## config.mk

```make
export PLATFORM = ihp-sg13g2
export DESIGN_NAME = button_debouncer
export DESIGN_NICKNAME = d
export VERILOG_FILES = /design/src/rtl/button_debouncer_pkg.sv /design/src/rtl/button_debouncer_sync_chain.sv /design/src/rtl/button_debouncer.sv
export SDC_FILE = /design/constraint.sdc
export NUM_CORES = 1
export LEC_CHECK = 0
export ABC_AREA = 1
export ABC_CLOCK_PERIOD_IN_PS = 1550
export BUFFER_PORTS_ARGS = -buffer_cell sg13g2_buf_1
export CORE_UTILIZATION = 30
export CTS_BUF_LIST = sg13g2_buf_8
export DETAILED_ROUTE_END_ITERATION = 10
export GPL_ROUTABILITY_DRIVEN = 0
export HOLD_SLACK_MARGIN = 0.05
export REMOVE_ABC_BUFFERS = 1
export SETUP_SLACK_MARGIN = 0.5
export SYNTH_ARGS = -nofsm -noshare
export SYNTH_HDL_FRONTEND = slang
export SYNTH_SLANG_ARGS = --single-unit
```

## constraint.sdc

```tcl
create_clock -name clk -period 1.55 [get_ports clk]
set_clock_uncertainty 0.1 [all_clocks]
set_input_delay 0.0775 -clock clk [delete_from_list [all_inputs] [get_ports clk]]
set_output_delay 0.0775 -clock clk [all_outputs]
set_load 0.005 [all_outputs]
```

## src/rtl/button_debouncer_pkg.sv

```systemverilog
// Shared types for the push-button debouncer: FSM state encoding and the
// glitch-counter width, plus small state decode helpers.
package debounce_pkg;

  localparam int GLITCH_W = 8;

  typedef enum logic [1:0] {
    IDLE_LOW  = 2'b00,
    QUAL_HIGH = 2'b01,
    IDLE_HIGH = 2'b11,
    QUAL_LOW  = 2'b10
  } state_t;

  // The accepted level is high while the FSM rests high or qualifies a fall.
  function automatic logic state_is_high(input state_t s);
    return (s == IDLE_HIGH) || (s == QUAL_LOW);
  endfunction

  function automatic logic state_is_settling(input state_t s);
    return (s == QUAL_HIGH) || (s == QUAL_LOW);
  endfunction

endpackage

```

## src/rtl/button_debouncer_sync_chain.sv

```systemverilog
// Generic multi-flop synchronizer for asynchronous single-bit inputs.
// Only q (the last stage) is meant to be consumed by downstream logic.
module sync_chain #(
  parameter int STAGES = 2
) (
  input  logic clk,
  input  logic rst,
  input  logic d,
  output logic q
);

  logic [STAGES-1:0] chain_q;

  always_ff @(posedge clk) begin
    if (rst) begin
      chain_q <= '0;
    end else begin
      chain_q <= {chain_q[STAGES-2:0], d};
    end
  end

  assign q = chain_q[STAGES-1];

endmodule

```

## src/rtl/button_debouncer.sv

```systemverilog
// Push-button debouncer: synchronizer + 4-state qualification FSM.
// Define DEBOUNCE_GLITCH_CNT_EN to build the saturating aborted-qualification counter.
module button_debouncer
  import debounce_pkg::*;
#(
  parameter int SYNC_STAGES     = 2,
  parameter int DEBOUNCE_CYCLES = 1000000
) (
  input  logic                clk,
  input  logic                rst,
  input  logic                btn_in,
  output logic                btn_out,
  output logic                settling,
  output logic [GLITCH_W-1:0] glitch_count
);

  localparam int               CNT_W    = $clog2(DEBOUNCE_CYCLES);
  localparam logic [CNT_W-1:0] CNT_LAST = CNT_W'(DEBOUNCE_CYCLES - 1);

  logic             sync_q;
  state_t           state_q, state_d;
  logic [CNT_W-1:0] cnt_q, cnt_d;
  logic             btn_out_q, btn_out_d;

  sync_chain #(
    .STAGES (SYNC_STAGES)
  ) u_sync (
    .clk (clk),
    .rst (rst),
    .d   (btn_in),
    .q   (sync_q)
  );

  always_ff @(posedge clk) begin
    if (rst) begin
      state_q   <= IDLE_LOW;
      cnt_q     <= '0;
      btn_out_q <= 1'b0;
    end else begin
      state_q   <= state_d;
      cnt_q     <= cnt_d;
      btn_out_q <= btn_out_d;
    end
  end

  // Counter is cleared on every qualification entry and parks at CNT_LAST,
  // so a bounce always restarts the full count.
  always_comb begin
    state_d = state_q;
    cnt_d   = cnt_q;
    unique case (state_q)
      IDLE_LOW: begin
        if (sync_q) begin
          state_d = QUAL_HIGH;
          cnt_d   = '0;
        end
      end
      QUAL_HIGH: begin
        if (!sync_q) begin
          state_d = IDLE_LOW;
        end else if (cnt_q == CNT_LAST) begin
          state_d = IDLE_HIGH;
        end else begin
          cnt_d = cnt_q + CNT_W'(1);
        end
      end
      IDLE_HIGH: begin
        if (!sync_q) begin
          state_d = QUAL_LOW;
          cnt_d   = '0;
        end
      end
      QUAL_LOW: begin
        if (sync_q) begin
          state_d = IDLE_HIGH;
        end else if (cnt_q == CNT_LAST) begin
          state_d = IDLE_LOW;
        end else begin
          cnt_d = cnt_q + CNT_W'(1);
        end
      end
      default: begin
        state_d = IDLE_LOW;
        cnt_d   = '0;
      end
    endcase
  end

  // btn_out gets its own flop loaded from the next state so it never
  // carries decode hazards into the downstream edge detector.
  assign btn_out_d = state_is_high(state_d);
  assign btn_out   = btn_out_q;
  assign settling  = state_is_settling(state_q);

`ifdef DEBOUNCE_GLITCH_CNT_EN
  logic                abort;
  logic [GLITCH_W-1:0] glitch_q, glitch_d;

  assign abort = ((state_q == QUAL_HIGH) && !sync_q) ||
                 ((state_q == QUAL_LOW)  &&  sync_q);

  always_comb begin
    glitch_d = glitch_q;
    if (abort && (glitch_q != '1)) begin
      glitch_d = glitch_q + GLITCH_W'(1);
    end
  end

  always_ff @(posedge clk) begin
    if (rst) begin
      glitch_q <= '0;
    end else begin
      glitch_q <= glitch_d;
    end
  end

  assign glitch_count = glitch_q;
`else
  assign glitch_count = '0;
`endif

endmodule

```

* After elaboration in Yosys (flattened, before gate mapping) *
Cells that the tools add are included.

operators by class
  equal/unequal tests = 10
  $add $sub $neg = 1
  reduce and logical (&&, ||, !) cells = 4
  muxes and demuxes = 13

operator list
  kind                   count
  $mux 20                5
  $pmux 20 s4            1
  $add 20x1->20 const B  1
  $eq 20x20->1 const B   1
  $mux 2                 6
  $eq 2x2->1 const B     4
  $pmux 2 s4             1
  $ne 2x1->1 const B     2
  $ne 2x2->1 const B     2
  $reduce_and 4->1       1
  $eq 2x1->1 const B     1
  $logic_not 2->1        1
  $logic_or 1x1->1       2

storage, ports and cells
  flip-flop bits (word level) = 25
  output and inout bits = 10

* Depth between registers and ports, before layout *
Gate-level depths: netlist of the first run.

  depth after elaboration = 6
  depth in mapped cells = 11
  mapped depth without buffers = 11

* Hierarchy *
A second synthesis of the first run with hierarchy kept.

second synthesis, totals
  cell total of the unflattened synthesis = 160
  area, all modules = 2280.7 um2

modules (own cells, without submodules)
  module            cells an instance  instances  area each (um2)
  button_debouncer  153                1          2139.1
  sync_chain        7                  1          141.5

* Worst setup path before layout of the first run *
OpenSTA, ideal clock, no wires.

  path type = flip-flop to flip-flop
  from = reg cnt_q[1]
  to = reg cnt_q[14]
  slack = 0.332 ns
  period minus slack after synthesis = 1.218 ns
  cell stages (with the launch flop) = 10
  required time = 1.329 ns
  setup time = 0.121 ns
  data arrival time = 0.997 ns
  path buffers = 0
  path through = dfrbpq_1 > nand3_1 > nor2_2 > nand2_2 > nor3_2 > nand4_1 > nor3_2 > and2_1 > nor2_1 > nor2_1

between the ends
  cells in the longest elaborated chain, start to end = 4

RTL lines
  item                                                  RTL line                                        source
  start, declared                                       button_debouncer.sv:22                          logic [CNT_W-1:0] cnt_q, cnt_d;
  start signal, assigned                                button_debouncer.sv:41                          cnt_q <= cnt_d;
  $add 20x1->20 / $eq 20x20->1 (equally long branches)  n/a
  $mux 20 (*)                                           button_debouncer.sv:61, button_debouncer.sv:76
  $mux 20, on equally long branches                     button_debouncer.sv:74, button_debouncer.sv:59
  $pmux 20 s4 (*)                                       button_debouncer.sv:51                          unique case (state_q)

Every way passes the cells marked *; elsewhere a longest branch is shown, timed or not. The select of a mux whose other input is x is not followed.
A chain may end at the register's enable or synchronous reset.

* Final worst setup path of the first run *
  from = reg cnt_q[0]
  to = reg cnt_q[5]

The elaborated chain is that of the path after synthesis.

==> results by group, run 1 <==
Timing
  – Fin Hold WS: 0.148 ns
  – Fmax: 728 MHz
  – Post-layout minimum cycle time: approximately 1.4 ns
  – Fin Setup TNS: 0 ns
  – Slew headroom: 0.921
  – Hold Vio Cnt, Final: 0
  – Max-slew violation count: 0
  – RSZ-0062 raised after global routing: yes
  – Finish-stage setup viols: 0
  – Max-fanout violation count: 0
  – Period utilization: 0.886
  – Slew @ Worst Pin: 0.198 ns

Drt
  – Vias: 1104
  – Via-per-instance ratio: 4.97
  – 1st-pass router iterations: 4
  – Drt total wl: between 3000 and 4000 um
  – Initial drt markers: 34
  – DR DRC count: 0
  – Routed len/inst: 17.1 um
  – Remaining antenna violation count: 0

Power and ir drop
  – Cell Pwr Density: approximately 410 mW/mm^2
  – Leakage: about 270 nW
  – Max VDD drop: 2150 uV

Floorplan
  – Chip Width: 121 um
  – Die footprint: 0.0147 sq mm
  – Top-level I/O count: 13
  – Core Area: 0.00715 sq mm
  – Initial core utilization: 0.313
  – Rows: 22
  – Tap Count: 0
  – Die Y: 121 um

Worst setup path
  – CP cell instances: nand3_1 -> buf_1 -> buf_1 -> buf_1 -> buf_1 -> buf_1 -> buf_1 -> nor2_2 -> and2_1 -> and2_1 -> nor2_1 -> nor3_2
  – Setup CP Type: reg2reg
  – Worst Path Required: approximately 1.5 ns
  – CP most frequent cell: buf_1
  – Delay-heaviest family, CP: simple AND/OR/NAND/NOR gates
  – CP Launch Type: register
  – CP max FO: 3
  – CP Capture Type: register
  – Critical path buffers and inverters: 6
  – Critical path arrival: 1.29 ns
  – CP max stage cell: dfrbpq_1
  – Worst R2R Setup Slack: between 0.15 and 0.2 ns
  – Crit-path max cell delay: ~0.18 ns

Status
  – Status: completed

Synthesis
  – Share of the synthesized area in the top cell type: 0.526
  – Post-synth cell types: 22
  – Avg Inst Size Synth: 14.7 sq um
  – Post-Synthesis Cells: around 150
  – Area contributors post-synth: dfrbpq_1 (53%), nor2_1 (8.1%), nor3_1 (5.3%)
  – Syn Std Cell Area: ~0.0022 sq mm
  – Post-synthesis sequential area ratio: 0.526
  – Synthesized flop and latch total: 24
  – Post-synth top area cell: dfrbpq_1
  – Yosys warning total: 1

Clock tree
  – CTS H-tree lvls: 2
  – Num CTS Buffers: 5
  – CTS tree: built
  – Clk Tree Root Cell: buf_8
  – CTS max path bufs: 2
  – Sink Count: 24
  – Insertion delay to the later sink of the worst-skew pair: about 0.14 ns
  – Reg clk slew, reported paths: 0.03 ns

Place
  – Hpwl dp: 2340 um
  – PortBufs: 4

Global route
  – Initial antenna violation count: 0
  – Vias in the first global route: 1091
  – First-pass GRT wire length: 6120 um
  – GRT Overall Usage: 0.0382
  – Largest net degree at the start of global routing: 9
  – Gr ovfl total: 0

Cells and area
  – Fillers: 449
  – P&R area growth vs syn: 37.4%
  – Layout Nets: 227
  – Layout cell share with drive strength beyond 1: 0.270
  – # diodes: 0

Min path
  – HP Class: in2reg

Run
  – Max-cap viol count: 0
stage by stage:
stage	instance area [sq um]	util	std cells	worst slack [ns]	total power, mW
floorplan	2390	-	173	0.332	0.869
detailed placement	2430	0.340	179	0.141	0.878
global placement	2430	0.340	179	0.117	0.878
finish	3070	0.429	222	0.177	1.27
CTS	2950	0.413	215	0.233	1.28
global route	3070	0.429	222	0.0804	1.31
final timing paths:
kind | start | to | cells past startpoint
min reg2reg | u_sync.chain_q[0]$_SDFF_PP0_ | u_sync.chain_q[1]$_SDFF_PP0_ | 1
max | cnt_q[0]$_SDFFE_PP0P_ | cnt_q[5]$_SDFFE_PP0P_ | 12
max reg2reg | cnt_q[0]$_SDFFE_PP0P_ | cnt_q[5]$_SDFFE_PP0P_ | 12
min | rst | cnt_q[12]$_SDFFE_PP0P_ | 4
cell usage after synthesis:
cell type and instances:
nor3_2 3, o21ai_1 6, tiehi 1, nor3_1 13, nand2_2 3, nor4_1 1, tielo 1, a21oi_1 5
nand4_1 3, inv_1 19, nor2b_1 8, a221oi_1 1, nand2b_1 2, nor2_1 25, a21oi_2 1, dfrbpq_1 24
nand2_1 12, xor2_1 1, nor2_2 1, nand3_1 9, buf_1 9, and2_1 4
cell families after synthesis:
logic type                share of synthesized area
AOI/OAI and AO/OA                            0.0577
DFF                                           0.526
xor gates and xnor gates                    0.00650
and+or+nand+nor                               0.327
buffers and inverters                        0.0755
other                                       0.00650
per-layer routing:
metal / part of all wire / wire length [um] / track usage / vias to the layer above
Metal4: 0.044 / 165 / 0 / 0
Metal2: 0.57 / 2140 / 0.101 / 460
Metal3: 0.39 / 1480 / 0.0570 / 30
Metal1: - / - / - / 614
Metal5: 0 / 0 / 0 / -
cell type report:
type                            count  area [sq um]  area share
Inverter                           19           127      0.0414
Clock buffer                        5           118      0.0384
Timing Repair Buffer               44           385       0.125
Sequential cell                    24          1180       0.386
Multi-Input combinational cell     98          1020       0.334
Tie cell                           32           232      0.0757
power by group:
part / switching (mW) / internal (mW)
Combinational: 0.0276 / 0.0160
Sequential: 0.000943 / 0.842
Clock: 0.147 / 0.238
Total: 0.175 / 1.10
tightest hold or removal path, cell delays in order:
cell and delay, ns:
buf_1 0.09, a21oi_2 0.05, inv_2 0.08, nor3_2 0.06
layout by cell type (no fill, tap or decap):
master / count
dfrbpq_2: 4
nand4_1: 3
nand2b_1: 2
tiehi: 24
inv_2: 6
inv_8: 1
nor2b_2: 3
nor2_2: 12
nor3_1: 3
buf_4: 1
a21oi_2: 3
dlygate4sd2_1: 1
nand2_1: 8
a21oi_1: 3
a221oi_1: 1
dfrbpq_1: 20
nor2b_1: 5
xor2_1: 1
buf_8: 6
o21ai_1: 6
buf_1: 34
inv_1: 12
and2_1: 4
buf_2: 4
nor4_1: 1
nor3_2: 13
dlygate4sd3_1: 3
nand2_2: 7
tielo: 8
nand3_1: 9
nor2_1: 14
timing repair:
| item | in CTS | in global routing |
|---|---|---|
| pin swaps | 20 | 10 |
| endpoints found under the setup margin | 21 | 22 |
| hold buffers | 4 | 0 |
| resized for setup | 31 | 19 |
| setup buffers | 27 | 7 |
| hold endpoints to repair | 4 | 0 |
registers in the layout (all words and copies together) (netlist names):
name,cells
cnt_q,20
state_q,2
u_sync.chain_q,2
Power figures use the tool's default switching activity.
==> run 2: changes to the inputs <==
--- a/config.mk
+++ b/config.mk
@@ -5,8 +5,7 @@
 export SDC_FILE = /design/constraint.sdc
 export NUM_CORES = 1
 export LEC_CHECK = 0
-export ABC_AREA = 1
-export ABC_CLOCK_PERIOD_IN_PS = 1550
+export ABC_CLOCK_PERIOD_IN_PS = 1200
 export BUFFER_PORTS_ARGS = -buffer_cell sg13g2_buf_1
 export CORE_UTILIZATION = 30
 export CTS_BUF_LIST = sg13g2_buf_8
@@ -15,6 +14,7 @@
 export HOLD_SLACK_MARGIN = 0.05
 export REMOVE_ABC_BUFFERS = 1
 export SETUP_SLACK_MARGIN = 0.5
+export SKIP_CTS_REPAIR_TIMING = 1
 export SYNTH_ARGS = -nofsm -noshare
 export SYNTH_HDL_FRONTEND = slang
 export SYNTH_SLANG_ARGS = --single-unit
==> constraint.sdc (replaced) <==
create_clock -name clk -period 1.2 [get_ports clk]
set_clock_uncertainty 0.1 [all_clocks]
set_input_delay 0.06 -clock clk [delete_from_list [all_inputs] [get_ports clk]]
set_output_delay 0.06 -clock clk [all_outputs]
set_load 0.005 [all_outputs]
==> results by group, run 2 <==
Timing
  – Max-slew violation count: 0
  – Finish-stage setup viols: 0
  – Fmax: 839 MHz
  – Slew headroom: 0.928
  – Period utilization: 0.993
  – RSZ-0062 raised after global routing: yes
  – Slew @ Worst Pin: 0.181 ns
  – Fin Setup TNS: 0 ns
  – Max-fanout violation count: 0
  – Hold Vio Cnt, Final: 0
  – Post-layout minimum cycle time: 1.19 ns

Worst setup path
  – Worst path depth: 7
  – Critical path buffers and inverters: 2
  – Delay-heaviest family, CP: simple AND/OR/NAND/NOR gates
  – CP startpoint: cnt_q[7]$_SDFFE_PP0P_
  – Worst Path Required: between 1 and 1.5 ns
  – Critical path arrival: 1.12 ns
  – Crit Reg-Reg Endpoint: cnt_q[17]$_SDFFE_PP0P_
  – CP cell instances: buf_1 -> nand3_1 -> or4_1 -> buf_8 -> nor3_2 -> xnor2_1 -> nor2_1
  – Crit-path max cell delay: 0.24 ns
  – FF-to-FF Start: cnt_q[7]$_SDFFE_PP0P_
  – CP max FO: 7
  – Worst R2R Setup Slack: between 0.008 and 0.009 ns
  – CP Launch Type: register
  – Worst setup endpoint: cnt_q[17]$_SDFFE_PP0P_
  – CP Capture Type: register
  – Reg2Reg Depth: 7
  – Setup CP Type: reg2reg
  – CP max stage cell: or4_1

Floorplan
  – Die footprint: 0.0158 sq mm
  – Die Y: 126 um
  – Rows: 23
  – Tap Count: 0
  – Core Area: 0.00785 sq mm
  – Chip Width: 126 um
  – Initial core utilization: 0.313
  – Top-level I/O count: 13

Place
  – PortBufs: 4
  – Hpwl dp: slightly below 3000 um
  – Cells after DPL: 203

Cells and area
  – Core Util, Final: 0.403
  – Max reg flops: 20
  – Layout cell share with drive strength beyond 1: 0.228
  – Most frequent cells in the layout: buf_1 (25), tiehi (24), dfrbpq_1 (20), nor2_1 (13), buf_2 (12)
  – P&R area growth vs syn: 28.5%
  – Biggest regs: cnt_q (20), state_q (2), u_sync.chain_q (2)
  – Most common cell after layout, fill and taps aside: buf_1
  – Final std cells w/o fill: roughly 220
  – Biggest register: cnt_q
  – Fillers: just under 500
  – Layout Nets: 220
  – # diodes: 0

Synthesis
  – Share of the synthesized area in the top cell type: 0.478
  – Largest family of logic cells by synthesized area: simple AND/OR/NAND/NOR gates
  – Post-synth cell types: 31
  – Post-synthesis mux area share: 0.00738
  – Area contributors post-synth: dfrbpq_1 (48%), xor2_1 (5.3%), nor2_1 (4.4%)
  – Synthesized flop and latch total: 24
  – Top-count cell post-synth: dfrbpq_1
  – Post-synthesis compound-gate area fraction: 0.0804
  – Post-Synthesis Cells: 149
  – Top FF cell, synth: dfrbpq_1
  – Simple-gate share of the synthesized area: 0.281
  – Yosys warning total: 1
  – XOR/XNOR Fraction of Synth Area: 0.0886
  – Commonest cells post-synth: dfrbpq_1 (24), nor2_1 (15), nand2_1 (11)
  – Avg Inst Size Synth: 16.5 sq um
  – Syn Std Cell Area: 0.00246 sq mm
  – Post-synthesis sequential area ratio: 0.478
  – Post-synth top area cell: dfrbpq_1

Drt
  – Via-per-instance ratio: around 5.2
  – Vias: ~1100
  – Routed len/inst: 18.0 um
  – Initial drt markers: ~90
  – 1st-pass router iterations: 4
  – Drt total wl: 3870 um
  – DR DRC count: 0
  – Remaining antenna violation count: 0

Global route
  – First-pass GRT wire length: around 6300 um
  – Initial antenna violation count: 0
  – GRT Overall Usage: 0.0362
  – Vias in the first global route: between 1000 and 1500
  – Largest net degree at the start of global routing: 9
  – Gr ovfl total: 0

Clock tree
  – Reg clk slew, reported paths: 0.03 ns
  – CTS tree: built
  – CTS max path bufs: 2
  – Sink Count: 24
  – Insertion delay to the later sink of the worst-skew pair: 0.14 ns
  – Clk Tree Root Cell: buf_8
  – Num CTS Buffers: 5
  – CTS H-tree lvls: 2

Status
  – Status: completed

Power and ir drop
  – Net Sw Power: 225 uW
  – Max VDD drop: 5740 uV
  – Switching Share: 0.138
  – Cell Pwr Density: ~520 mW/mm^2
  – Clk pwr share: 0.308
  – Comb pwr share: 0.025
  – Sequential Power Share: 0.668
  – Leakage: 304 nW
  – P_int: 1.41 mW

Min path
  – HP Class: in2reg

Run
  – Max-cap viol count: 0
-- run 2: cell count changes after synthesis, moves of 4 or more --
cell	delta
o21ai_1	+4
nor3_1	-12
inv_1	-13
xor2_1	+8
or3_2	+5
nor2b_1	-4
nor2_1	-10
xnor2_1	+6
-- run 2: stage by stage --
step	instance area, sq um	power [mW]	worst slack [ns]	hold slack, ns
after global routing	3160	1.69	-0.0661	0.0470
after floorplan	2570	1.12	-0.0866	0.0127
final	3160	1.63	0.00857	0.0393
after CTS	2980	1.64	-0.0352	-0.0395
after global placement	2870	1.13	-0.0132	0.109
after detailed placement	2870	1.13	-0.0234	0.115
-- run 2: worst min path at each step --
stage,startpoint,to,slack [ns],cells after the start
detailed placement,btn_in,u_sync.chain_q[0]$_SDFF_PP0_,0.12,2
CTS,btn_in,u_sync.chain_q[0]$_SDFF_PP0_,-0.04,2
global placement,btn_in,u_sync.chain_q[0]$_SDFF_PP0_,0.11,2
global route,rst,u_sync.chain_q[1]$_SDFF_PP0_,0.05,2
finish,rst,u_sync.chain_q[1]$_SDFF_PP0_,0.04,2
floorplan,rst,cnt_q[0]$_SDFFE_PP0P_,0.01,1
-- run 2: kinds of logic (layout without fill, tap and decap cells) --
| group | after synthesis | count (layout) |
|---|---|---|
| AND/OR/NAND/NOR | 69 | 69 |
| flip-flops | 24 | 24 |
| AO/OA/AOI/OAI | 20 | 20 |
| buffers and inverters | 18 | 54 |
| XOR/XNOR | 15 | 15 |
| other | 2 | 32 |
| multiplexers | 1 | 1 |
-- run 2: power groups by stage --
| stage | logic [mW] | clock network, mW | registers [mW] |
|---|---|---|---|
| after floorplan | 0.0219 | 0 | 1.10 |
| after global placement | 0.0343 | 0 | 1.10 |
| after detailed placement | 0.0344 | 0 | 1.10 |
| after CTS | 0.0344 | 0.517 | 1.09 |
| after global routing | 0.0473 | 0.554 | 1.09 |
| final | 0.0406 | 0.502 | 1.09 |
-- run 2: cell type report --
cell class | instances | area [sq um] | share of cell area
multi-input cells | 105 | 1180 | 0.373
tie cells | 32 | 232 | 0.0735
clock buffers | 5 | 118 | 0.0373
repair buffers | 43 | 415 | 0.132
inverters | 6 | 32.7 | 0.0103
flip-flops and latches | 24 | 1180 | 0.374
-- run 2: worst register-to-register path, stage delays in order (launching register included) --
cell      delay (ns)
dfrbpq_1        0.18
buf_1           0.10
nand3_1         0.12
or4_1           0.24
buf_8           0.10
nor3_2          0.09
xnor2_1         0.10
nor2_1          0.04
-- run 2: per-layer routing --
layer / vias to the layer above / GRT usage / routed length (um)
Metal5: - / 0 / 0
Metal2: 473 / 0.0890 / 2150
Metal4: 0 / 0 / 59
Metal1: 622 / - / -
Metal3: 18 / 0.0592 / 1660
==> run 3: changes to the inputs <==
--- a/config.mk
+++ b/config.mk
@@ -12,9 +12,10 @@
 export DETAILED_ROUTE_END_ITERATION = 10
 export GPL_ROUTABILITY_DRIVEN = 0
 export HOLD_SLACK_MARGIN = 0.05
+export PLACE_DENSITY = 0.57
 export REMOVE_ABC_BUFFERS = 1
-export SETUP_SLACK_MARGIN = 0.5
 export SKIP_CTS_REPAIR_TIMING = 1
+export SLEW_MARGIN = 20
 export SYNTH_ARGS = -nofsm -noshare
 export SYNTH_HDL_FRONTEND = slang
 export SYNTH_SLANG_ARGS = --single-unit
==> results by group, run 3 (same netlist as run 2, synthesis figures left out) <==
Status
  – Status: finished, violations left
  – Failing checks: setup timing

Cells and area
  – Biggest regs: cnt_q (20), state_q (2), u_sync.chain_q (2)
  – Layout cell share with drive strength beyond 1: 0.233
  – Most frequent cells in the layout: buf_1 (29), tiehi (24), dfrbpq_1 (17), nor2_1 (14), buf_2 (13)
  – Max reg flops: 20
  – P&R area growth vs syn: 29.2%
  – Layout Nets: between 200 and 250
  – Biggest register: cnt_q
  – Most common cell after layout, fill and taps aside: buf_1
  – Final std cells w/o fill: 219
  – # diodes: 0

Global route
  – GR Util Metal3: 0.0603
  – Peak-usage layer in the global routing report: Metal2
  – GR Util Metal4: 0
  – GR Layer Usage Metal2: 0.0845
  – Initial antenna violation count: 0
  – GRT Overall Usage: 0.0355
  – Largest net degree at the start of global routing: 9
  – Vias in the first global route: 1158
  – First-pass GRT wire length: 6160 um
  – Gr ovfl total: 0

Clock tree
  – Reg clk slew, reported paths: approximately 0.03 ns
  – CTS max path bufs: 2
  – Sink Count: 24
  – Num CTS Buffers: 5
  – CTS tree: built
  – Insertion delay to the later sink of the worst-skew pair: 0.14 ns
  – Clk Tree Root Cell: buf_8
  – CTS H-tree lvls: 2

Worst setup path
  – Delay-heaviest family, CP: simple AND/OR/NAND/NOR gates
  – Critical path buffers and inverters: 2
  – CP Launch Type: register
  – CP Capture Type: register
  – Crit-path max cell delay: 0.25 ns
  – Critical path arrival: 1.15 ns
  – CP cell instances: buf_1 -> nand3_1 -> or4_1 -> buf_8 -> nor3_2 -> xnor2_1 -> nor2_1
  – Setup CP Type: reg2reg
  – CP max FO: 7
  – Worst Path Required: around 1.1 ns
  – CP max stage cell: or4_1

Drt
  – Remaining antenna violation count: 0
  – 1st-pass router iterations: 4
  – Via-per-instance ratio: between 4 and 5
  – Drt total wl: between 3000 and 4000 um
  – DR DRC count: 0
  – Initial drt markers: 38
  – Vias: 1086
  – Routed len/inst: approximately 17 um

Timing
  – Max-fanout violation count: 0
  – Fin worst setup slack: -0.0284 ns
  – Hold Vio Cnt, Final: 0
  – RSZ-0062 raised after global routing: yes
  – Max-slew violation count: 0
  – Period utilization: 1.02
  – Post-layout minimum cycle time: 1.23 ns
  – Fmax: 814 MHz
  – Finish-stage setup viols: 2
  – Slew @ Worst Pin: 0.157 ns
  – Slew headroom: 0.937

Floorplan
  – Initial core utilization: 0.313
  – Core Area: around 0.0078 sq mm
  – Top-level I/O count: 13
  – Tap Count: 0
  – Chip Width: roughly 130 um
  – Die footprint: 0.0158 sq mm
  – Die Y: 126 um
  – Rows: 23

Run
  – Max-cap viol count: 0

Power and ir drop
  – Tot Pwr: 1.63 mW
  – Leakage: 301 nW
  – P_int: 1.41 mW
  – Sequential Power Share: 0.669
  – Comb pwr share: 0.025
  – Cell Pwr Density: 513 mW/mm^2
  – Net Sw Power: 223 uW
  – Switching Share: 0.137
  – Clk pwr share: 0.307
  – Max VDD drop: ~5300 uV

Place
  – Cells after DPL: 206
  – PortBufs: 4
  – Hpwl dp: 2860 um

Min path
  – HP Class: in2reg
==> run 3: final cells by class <==
cell class | count | area (sq um)
tie | 32 | 232
clock buffer | 5 | 118
timing repair buffer | 47 | 430
sequential | 24 | 1190
fill | 510 | 4670
inverter | 6 | 32.7
multi-input combinational | 105 | 1180
==> run 3: worst register-to-register path, stage by stage, from the launching register on <==
cell	delay [ns]
dfrbpq_1	0.17
buf_1	0.10
nand3_1	0.12
or4_1	0.25
buf_8	0.10
nor3_2	0.11
xnor2_1	0.12
nor2_1	0.04
==> run 3: path summary, 6_finish.rpt <==
path / start / endpoint / slack, ns / cells past startpoint
worst min register to register: u_sync.chain_q[0]$_SDFF_PP0_ / u_sync.chain_q[1]$_SDFF_PP0_ / 0.16 / 1
worst min-delay path: rst / u_sync.chain_q[0]$_SDFF_PP0_ / 0.05 / 2
worst max register to register: cnt_q[7]$_SDFFE_PP0P_ / cnt_q[17]$_SDFFE_PP0P_ / -0.03 / 7
worst max-delay path: cnt_q[7]$_SDFFE_PP0P_ / cnt_q[17]$_SDFFE_PP0P_ / -0.03 / 7
==> run 3: routing by layer <==
metal   wire [um]  vias to the layer above  share of wire
Metal3       1640                       12           0.43
Metal5          0                        -              0
Metal1          -                      630              -
Metal4         51                        0          0.014
Metal2       2080                      444           0.55
==> run 3: metrics by stage <==
stage / TNS, ns / worst slack (ns) / instance area, sq um / utilization / hold slack [ns]
floorplan: -1.38 / -0.0866 / 2570 / - / 0.0127
global placement: -0.614 / -0.0842 / 2880 / 0.368 / 0.113
detailed placement: -0.470 / -0.0581 / 2880 / 0.368 / 0.109
CTS: -0.648 / -0.0709 / 3000 / 0.383 / -0.0466
global route: -0.523 / -0.0856 / 3180 / 0.405 / 0.0617
finish: -0.0314 / -0.0284 / 3180 / 0.405 / 0.0450
==> run 3: power groups by stage <==
stage	clock (mW)	combinational (mW)	sequential (mW)
floorplan	0	0.0219	1.10
global placement	0	0.0360	1.10
detailed placement	0	0.0355	1.10
CTS	0.513	0.0355	1.09
global route	0.547	0.0463	1.09
finish	0.500	0.0400	1.09
